--- src/rtl/alu_share_arbiter.sv ---
// Round-robin arbiter sharing one external ALU between two requesters.
// Optional grant statistics counters: define ALU_SHARE_ARBITER_STATS_EN.
module alu_share_arbiter #(
    parameter int DATA_WIDTH = 32,
    parameter int OP_WIDTH   = 4
) (
    input  logic                  clk,
    input  logic                  reset,

    input  logic                  req0_valid_i,
    output logic                  req0_ready_o,
    input  logic [OP_WIDTH-1:0]   req0_op_i,
    input  logic [DATA_WIDTH-1:0] req0_a_i,
    input  logic [DATA_WIDTH-1:0] req0_b_i,

    input  logic                  req1_valid_i,
    output logic                  req1_ready_o,
    input  logic [OP_WIDTH-1:0]   req1_op_i,
    input  logic [DATA_WIDTH-1:0] req1_a_i,
    input  logic [DATA_WIDTH-1:0] req1_b_i,

    output logic [OP_WIDTH-1:0]   alu_op_o,
    output logic [DATA_WIDTH-1:0] alu_a_o,
    output logic [DATA_WIDTH-1:0] alu_b_o,
    input  logic [DATA_WIDTH-1:0] alu_result_i,
    input  logic                  alu_zero_i,
    input  logic                  alu_carry_i,

    output logic                  rsp_valid_o,
    input  logic                  rsp_ready_i,
    output logic                  rsp_id_o,
    output logic [DATA_WIDTH-1:0] rsp_result_o,
    output logic                  rsp_zero_o,
    output logic                  rsp_carry_o,

    output logic                  busy_o
`ifdef ALU_SHARE_ARBITER_STATS_EN
    ,
    output logic [15:0]           grant_cnt0_o,
    output logic [15:0]           grant_cnt1_o
`endif
);

    typedef enum logic [1:0] {
        IDLE = 2'd0,
        EXEC = 2'd1,
        RESP = 2'd2
    } state_t;

    state_t state;
    logic   last_grant;
    logic   id_q;
    logic   grant0;
    logic   grant1;
    logic   accept0;
    logic   accept1;

    // A lone requester always wins; on a tie the one not served last wins.
    // NOTE: every signal written here gets a default first so no latch is inferred.
    always_comb begin
        grant0 = 1'b0;
        grant1 = 1'b0;
        if (req0_valid_i && req1_valid_i) begin
            grant0 = last_grant;
            grant1 = ~last_grant;
        end else begin
            grant0 = req0_valid_i;
            grant1 = req1_valid_i;
        end
    end

    assign accept0 = ~reset && (state == IDLE) && grant0 && req0_valid_i;
    assign accept1 = ~reset && (state == IDLE) && grant1 && req1_valid_i;

    assign req0_ready_o = accept0;
    assign req1_ready_o = accept1;

    // NOTE: sequential state uses non-blocking assignments so all registers
    // update from the same pre-edge values.
    always_ff @(posedge clk) begin
        if (reset) begin
            state        <= IDLE;
            last_grant   <= 1'b1;
            id_q         <= 1'b0;
            alu_op_o     <= '0;
            alu_a_o      <= '0;
            alu_b_o      <= '0;
            rsp_valid_o  <= 1'b0;
            rsp_id_o     <= 1'b0;
            rsp_result_o <= '0;
            rsp_zero_o   <= 1'b0;
            rsp_carry_o  <= 1'b0;
            busy_o       <= 1'b0;
        end else begin
            case (state)
                IDLE: begin
                    if (accept0 || accept1) begin
                        alu_op_o   <= accept1 ? req1_op_i : req0_op_i;
                        alu_a_o    <= accept1 ? req1_a_i  : req0_a_i;
                        alu_b_o    <= accept1 ? req1_b_i  : req0_b_i;
                        id_q       <= accept1;
                        last_grant <= accept1;
                        busy_o     <= 1'b1;
                        state      <= EXEC;
                    end
                end
                EXEC: begin
                    rsp_result_o <= alu_result_i;
                    rsp_zero_o   <= alu_zero_i;
                    rsp_carry_o  <= alu_carry_i;
                    rsp_id_o     <= id_q;
                    rsp_valid_o  <= 1'b1;
                    state        <= RESP;
                end
                RESP: begin
                    // Operand registers keep their values; only the handshake leaves RESP.
                    if (rsp_ready_i) begin
                        rsp_valid_o <= 1'b0;
                        busy_o      <= 1'b0;
                        state       <= IDLE;
                    end
                end
                default: begin
                    rsp_valid_o <= 1'b0;
                    busy_o      <= 1'b0;
                    state       <= IDLE;
                end
            endcase
        end
    end

`ifdef ALU_SHARE_ARBITER_STATS_EN
    // Free-running 16-bit grant counters; wrap naturally at 0xFFFF.
    always_ff @(posedge clk) begin
        if (reset) begin
            grant_cnt0_o <= '0;
            grant_cnt1_o <= '0;
        end else begin
            if (accept0) grant_cnt0_o <= grant_cnt0_o + 16'd1;
            if (accept1) grant_cnt1_o <= grant_cnt1_o + 16'd1;
        end
    end
`endif

endmodule

--- config.mk ---
export PLATFORM = ihp-sg13g2
export DESIGN_NAME = alu_share_arbiter
export DESIGN_NICKNAME = d
export VERILOG_FILES = /design/src/rtl/alu_share_arbiter.sv
export SDC_FILE = /design/constraint.sdc
export NUM_CORES = 1
export LEC_CHECK = 0
export BUFFER_PORTS_ARGS = -buffer_cell sg13g2_buf_2
export CAP_MARGIN = 20
export CORE_MARGIN = 22
export CORE_UTILIZATION = 52
export CTS_CLUSTER_DIAMETER = 30
export CTS_CLUSTER_SIZE = 5
export DETAILED_ROUTE_END_ITERATION = 10
export MAX_ROUTING_LAYER = Metal4
export PLACE_DENSITY_LB_ADDON = 0.25
export SLEW_MARGIN = 20
export SYNTH_ARGS = -nofsm -noshare
export SYNTH_HDL_FRONTEND = slang
export SYNTH_SLANG_ARGS = --single-unit
--- constraint.sdc ---
create_clock -name clk -period 1.9 [get_ports clk]
set_input_delay 0.095 -clock clk [delete_from_list [all_inputs] [get_ports clk]]
set_output_delay 0.095 -clock clk [all_outputs]
set_load 0.005 [all_outputs]
--- ihp-sg13g2_excerpts/config.mk ---
# Excerpt of ihp-sg13g2/config.mk
# The design's config.mk overrides what is set with ?=.
export DONT_USE_CELLS += \
sg13g2_lgcp_1 \
sg13g2_sighold \
sg13g2_slgcp_1 \
sg13g2_dfrbp_2
export IO_PLACER_V ?= Metal2
export IO_PLACER_H ?= Metal3
export MIN_ROUTING_LAYER    ?= Metal2
export MAX_ROUTING_LAYER    ?= Metal5
--- ihp-sg13g2_excerpts/tech.lef ---
# Excerpt of ihp-sg13g2/lef/sg13g2_tech.lef
LAYER Metal1
  TYPE ROUTING ;
  DIRECTION HORIZONTAL ;
  PITCH 0.42 ;
  WIDTH 0.16 ;
END Metal1
LAYER Metal2
  TYPE ROUTING ;
  DIRECTION VERTICAL ;
  PITCH 0.48 ;
  WIDTH 0.20 ;
END Metal2
LAYER Metal3
  TYPE ROUTING ;
  DIRECTION HORIZONTAL ;
  PITCH 0.42 ;
  WIDTH 0.20 ;
END Metal3
LAYER Metal4
  TYPE ROUTING ;
  DIRECTION VERTICAL ;
  PITCH 0.48 ;
  WIDTH 0.20 ;
END Metal4
LAYER Metal5
  TYPE ROUTING ;
  DIRECTION HORIZONTAL ;
  PITCH 0.42 ;
  WIDTH 0.20 ;
END Metal5
# Excerpt of ihp-sg13g2/lef/sg13g2_stdcell.lef
SITE CoreSite
  CLASS CORE ;
  SIZE 0.48 BY 3.78 ;
END CoreSite
--- ihp-sg13g2_excerpts/setRC.tcl ---
# Excerpt of ihp-sg13g2/setRC.tcl
# Resistance in kohm and capacitance in pF, per um of wire. Final timing uses extracted values instead.
set_layer_rc -layer Metal2 -resistance 2.53519E-03 -capacitance 1.69121E-04
set_layer_rc -layer Metal3 -resistance 1.54329E-03 -capacitance 1.82832E-04
set_layer_rc -layer Metal4 -resistance 6.31424E-04 -capacitance 1.66454E-04
set_layer_rc -layer Metal5 -resistance 6.84051E-04 -capacitance 8.57431E-05
set_wire_rc -signal -resistance 2.07259E-03 -capacitance 1.73072E-04
set_wire_rc -clock -resistance 2.48603E-03 -capacitance 1.44812E-04
--- ihp-sg13g2_excerpts/cells.lib ---
/* Excerpt of the cell library that the flow read, with its values unchanged. Cells: for some kinds
   of gate, the type with the most instances after synthesis. It also covers part of the worst setup
   path after synthesis. Delay tables are given for some arcs of that path, cut to the rows and
   columns near its slews and loads. Other cells, attributes and tables are omitted. */
/* ihp-sg13g2/lib/sg13g2_stdcell_typ_1p20V_25C.lib */
library (sg13g2_stdcell_typ_1p20V_25C) {
  delay_model : table_lookup;
  capacitive_load_unit (1,pf);
  leakage_power_unit : "1pW";
  time_unit : "1ns";
  voltage_unit : "1V";
  nom_temperature : 25;
  nom_voltage : 1.2;
  operating_conditions (sg13g2_stdcell_typ_1p20V_25C) {
    process : 1;
    temperature : 25;
    voltage : 1.2;
  }
  lu_table_template (TIMING_DELAY_7x7ds1) {
    variable_1 : input_net_transition;
    variable_2 : total_output_net_capacitance;
  }
  cell (sg13g2_a21oi_2) {
    area : 14.5152;
    pin (Y) {
      direction : "output";
      function : "!((A1*A2)+B1)";
      timing () {
        related_pin : "A2";
        timing_sense : negative_unate;
        timing_type : combinational;
        cell_fall (TIMING_DELAY_7x7ds1) {
          index_1 ("0.0186, 0.0966");
          index_2 ("0.001, 0.0468, 0.078");
          values ( \
            "0.0407251, 0.137925, 0.202065", \
            "0.0687005, 0.175312, 0.239961" \
          );
        }
      }
    }
    pin (A1) {
      direction : "input";
      capacitance : 0.00581304;
    }
    pin (A2) {
      direction : "input";
      capacitance : 0.00608028;
    }
    pin (B1) {
      direction : "input";
      capacitance : 0.00564011;
    }
  }
  cell (sg13g2_buf_8) {
    area : 23.5872;
    pin (X) {
      direction : "output";
      function : "A";
      timing () {
        related_pin : "A";
        timing_sense : positive_unate;
        timing_type : combinational;
        cell_fall (TIMING_DELAY_7x7ds1) {
          index_1 ("0.0186, 0.0966, 0.174, 0.3294");
          index_2 ("0.001, 0.1872");
          values ( \
            "0.0630408, 0.128584", \
            "0.100198, 0.166951", \
            "0.124937, 0.193854", \
            "0.160674, 0.234479" \
          );
        }
      }
    }
    pin (A) {
      direction : "input";
      capacitance : 0.00856578;
    }
  }
  cell (sg13g2_dfrbpq_1) {
    area : 48.9888;
    cell_leakage_power : 510.516;
    pin (Q) {
      direction : "output";
      function : "IQ";
      timing () {
        related_pin : "CLK";
        timing_sense : non_unate;
        timing_type : rising_edge;
        cell_fall (TIMING_DELAY_7x7ds1) {
          index_1 ("0.0186, 0.0966");
          index_2 ("0.001, 0.0234");
          values ( \
            "0.154285, 0.209118", \
            "0.191894, 0.246853" \
          );
        }
      }
    }
    pin (CLK) {
      direction : "input";
      capacitance : 0.00276968;
    }
    pin (D) {
      direction : "input";
      capacitance : 0.00141962;
    }
    pin (RESET_B) {
      direction : "input";
      capacitance : 0.00508666;
    }
    ff (IQ,IQN) {
      clear : "RESET_B'";
      clocked_on : "CLK";
      next_state : "D";
    }
  }
  cell (sg13g2_inv_1) {
    area : 5.4432;
    cell_leakage_power : 63.0032;
    pin (Y) {
      direction : "output";
      function : "!(A)";
    }
    pin (A) {
      direction : "input";
      capacitance : 0.00286745;
    }
  }
  cell (sg13g2_inv_16) {
    area : 34.4736;
    pin (Y) {
      direction : "output";
      function : "!(A)";
      timing () {
        related_pin : "A";
        timing_sense : negative_unate;
        timing_type : combinational;
        cell_rise (TIMING_DELAY_7x7ds1) {
          index_1 ("0.0186, 0.0966");
          index_2 ("0.001, 0.3744");
          values ( \
            "0.0190126, 0.0883984", \
            "0.0333817, 0.130561" \
          );
        }
      }
    }
    pin (A) {
      direction : "input";
      capacitance : 0.0435406;
    }
  }
  cell (sg13g2_nand2_1) {
    area : 7.2576;
    cell_leakage_power : 81.2456;
    pin (Y) {
      direction : "output";
      function : "!(A*B)";
    }
    pin (A) {
      direction : "input";
      capacitance : 0.00288593;
    }
    pin (B) {
      direction : "input";
      capacitance : 0.00297812;
    }
  }
  cell (sg13g2_nor3_2) {
    area : 16.3296;
    pin (Y) {
      direction : "output";
      function : "!(A+B+C)";
      timing () {
        related_pin : "B";
        timing_sense : negative_unate;
        timing_type : combinational;
        cell_rise (TIMING_DELAY_7x7ds1) {
          index_1 ("0.0186, 0.0966");
          index_2 ("0.001, 0.0468");
          values ( \
            "0.0646975, 0.269395", \
            "0.0892436, 0.298488" \
          );
        }
      }
    }
    pin (A) {
      direction : "input";
      capacitance : 0.00575969;
    }
    pin (B) {
      direction : "input";
      capacitance : 0.0057518;
    }
    pin (C) {
      direction : "input";
      capacitance : 0.00557185;
    }
  }
}
* The excerpt's cells in the synthesized netlist
** Cells by type
- nand2_1 :: number 140, area of all instances 1016.1 um^2
- dfrbpq_1 :: number 109, area of all instances 5339.8 um^2
- inv_1 :: number 71, area of all instances 386.5 um^2
- a21oi_2 :: number 67, area of all instances 972.5 um^2
- buf_8 :: number 2, area of all instances 47.2 um^2
- inv_16 :: number 1, area of all instances 34.5 um^2
- nor3_2 :: number 1, area of all instances 16.3 um^2
- other types (15) :: number 170, area of all instances 2141.0 um^2
- all cells :: number 561, area of all instances 9953.8 um^2

* Cell delays on the worst setup path before layout
No wires, ideal clock.
** Start of the path
- Kind :: register to register
- Launch clock arrival :: 0.0000 ns
** Arcs
- dfrbpq_1 :: timing arc CLK -> Q, edges rise -> fall, slew at the input 0.0000 ns, output load 0.0204 pF, cell delay 0.1928 ns
- nor3_2 :: timing arc B -> Y, edges fall -> rise, slew at the input 0.0701 ns, output load 0.0114 pF, cell delay 0.1280 ns
- nand3_1 :: timing arc B -> Y, edges rise -> fall, slew at the input 0.1106 ns, output load 0.0084 pF, cell delay 0.1309 ns
- buf_8 :: timing arc A -> X, edges fall -> fall, slew at the input 0.1010 ns, output load 0.0592 pF, cell delay 0.1225 ns
- inv_16 :: timing arc A -> Y, edges fall -> rise, slew at the input 0.0398 ns, output load 0.1214 pF, cell delay 0.0477 ns
- buf_16 :: timing arc A -> X, edges rise -> rise, slew at the input 0.0428 ns, output load 0.0617 pF, cell delay 0.0797 ns
- a21oi_2 :: timing arc A2 -> Y, edges rise -> fall, slew at the input 0.0302 ns, output load 0.0030 pF, cell delay 0.0491 ns
- a221oi_1 :: timing arc B2 -> Y, edges fall -> rise, slew at the input 0.0425 ns, output load 0.0014 pF, cell delay 0.1199 ns
** At the end point
- Arrival :: 0.8706 ns
- Required time :: 1.7618 ns
- Setup slack :: 0.8912 ns

==> run metrics <==
outcome=finished, violations left; failing checks=max-fanout violations; Final Hold Fails=0; Critical Path Source Type=flip-flop; TritonCTS Sinks=109; critical path type=flip-flop to flip-flop; Worst-Margin Slew=256 ps; Critical R2R Launch=state[0]; slowest CP cell=dlygate4sd3_1; worst setup margin=87.8 ps; TritonCTS clock tree=done; Die Ht=182 µm; CP max stage delay=420 ps; Synth-to-Final Area Change=64.6%; Avg Cell Area, Syn=17.7 µm²; ANT cells=0; Rows=36; Slew Limit Headroom=89.8%; Hold Path Stages=3; Final min period=1810 ps; Well Taps=0; Placeable Area=18800 µm²; Avg WL per Cell=30.2 µm; Placement Setup Slack=370 ps; routability cong.=0.770; worst endpoint required time=2120 ps; Yosys warning count=1; count of final setup violators=0; Synth area leader=dfrbpq_1; DR pass1 iterations=5; Worst VDD drop=4480 µV; period utilization=95.4%; pins over their fanout limit=1; initial antenna violation count=0; GR Util All Layers=19.4%; WP data arrival=2040 ps; Tot Pwr=5670 µW; vias per inst=5.74; DRT iter0 DRCs=526; hpwl dp=22.9 mm; placed cells=974; number of global-route vias before repair=6556; part of the Yosys area used for sequential elements=53.6%; Leakage=0.333 µW; post-layout util=87.1%; most numerous cell in the Yosys netlist=nand2_1; Final Non-Filler Cells=1167; Die Area=33300 µm²; MaxCap Viol Count=0; Synth area leaders=dfrbpq_1, nand2_1, a221oi_1; Top delay family on crit path=buffers and inverters; FILL cells=539; Worst Hold Path EP=last_grant; H-tree Lvls=4; dpl cell area=13100 µm²; DRT antenna net count=0; maximum root-to-sink buffer count=2; root buffer cell=buf_4; crit-path max FO=8; drc violations=0; register bit total from synthesis=109; CP Capture Type=flip-flop; Netlist Area Pre-Place=9950 µm²; Commonest cells post-synth=nand2_1, dfrbpq_1, inv_1; fmax=552 MHz; IO Count=282; nets=1341; Sequential Area=5340 µm²; Mapped Cells=561; share of cells above drive strength 1=32.6%; Clock Pin Slew Worst Setup and Hold Paths=40 ps; reg2reg path depth=9; Total Wirelength=35.2 mm; first-pass GRT wire length=51.6 mm; Worst Skew=3.70 ps; CTS Buf Count=17; worst hold-check path type=input pin to flip-flop; Skew-Pair Late Insertion Delay=340 ps; post-route cell area=16400 µm²; largest net degree at the start of global routing=17; total number of vias=6695; Initial Util=52.9%; Critical path origin=state[0]; PD cells=346 nW/µm²; Yosys top cell area share=53.6%; Hold Path Origin=req0_valid_i; Main synth FF type=dfrbpq_1; grt total ovfl=0; Die X=182 µm; Reg2Reg Setup Slack=90 ps; IO Port Bufs=281; critical path's most frequent cell=buf_2; synth unique cells=22; R2R Path End=alu_op_o[1]; CP cell instances=nor3_2, nand3_1, buf_4, inv_16, buf_2, buf_2, a21oi_2, a221oi_1, dlygate4sd3_1; Final Max Tran Viols=0; CP Buf/Inv Count=5; area of the multi-input gates=3480 µm²
==> tightest hold or removal path: stages <==
cell and delay [ps]:
buf_2 70, and3_1 140, o21ai_1 70
==> per-stage QoR <==
stage | hold WS (ps) | setup TNS [ps]
6_report | 66.6 | 0
3_5_place_dp | 271 | 0
2_1_floorplan | 201 | 0
3_3_place_gp | 267 | 0
5_1_grt | 61.0 | -26.8
4_1_cts | 59.7 | 0
==> sequential cells by signal, indices dropped and copies added, names as in the netlist, 2 cells and up <==
signal / count
alu_a_o: 32
rsp_result_o: 32
state: 2
alu_b_o: 32
alu_op_o: 4
==> worst max path at each step <==
stage                              to  slack (ps)  cells after the start
after floorplan           alu_a_o[11]         890                      7
after global placement    alu_b_o[26]         460                      8
after detailed placement  alu_b_o[19]         370                      8
after CTS                 alu_b_o[21]          10                      9
after global routing      alu_b_o[13]         -20                      7
final                     alu_op_o[1]          90                      9
==> layer usage <==
layer	wire length [µm]	track usage [%]	part of all wire, %	vias up
Metal2	19100	39.0	54	3241
Metal1	-	-	-	3097
Metal4	2600	1.37	7.4	0
Metal3	13600	18.3	39	357
Metal5	0	-	0	-
==> cell families after synthesis <==
logic type             after synthesis  share of synthesized area, %
other                                1                        0.0729
flip-flops                         109                          53.6
AND/OR/NAND/NOR                    152                          11.4
buffers and inverters              122                          11.3
AO/OA/AOI/OAI                      177                          23.6
==> report_power, final <==
group | internal (µW) | switching (µW)
clock network | 641 | 563
registers | 3340 | 72.4
logic | 579 | 476
==> placed cells by master, fill, tap and decap left out, drive strengths merged <==
master	n
tiehi	109
nand3	1
nor3	1
inv	75
buf	374
a21o	1
dlygate4sd3	171
a21oi	104
nor2b	2
a221oi	68
nor2	4
dfrbpq	109
o21ai	4
nand2b	3
and3	1
nand2	140
==> timing repair <==
item                                    CTS  global route
endpoints found under the setup margin    0            40
hold endpoints to repair                103             0
gates resized for setup                   0            11
hold buffers                            171             0
setup buffers                             0             2
==> cell type report <==
| cell class | count | area share (%) |
|---|---|---|
| clock inverter | 3 | 0.0997 |
| sequential | 109 | 32.6 |
| tie | 109 | 4.83 |
| clock buffer | 17 | 2.39 |
| multi-input combinational | 329 | 21.2 |
| inverter | 72 | 2.57 |
| timing repair buffer | 528 | 36.3 |
Power figures use the tool's default switching activity.
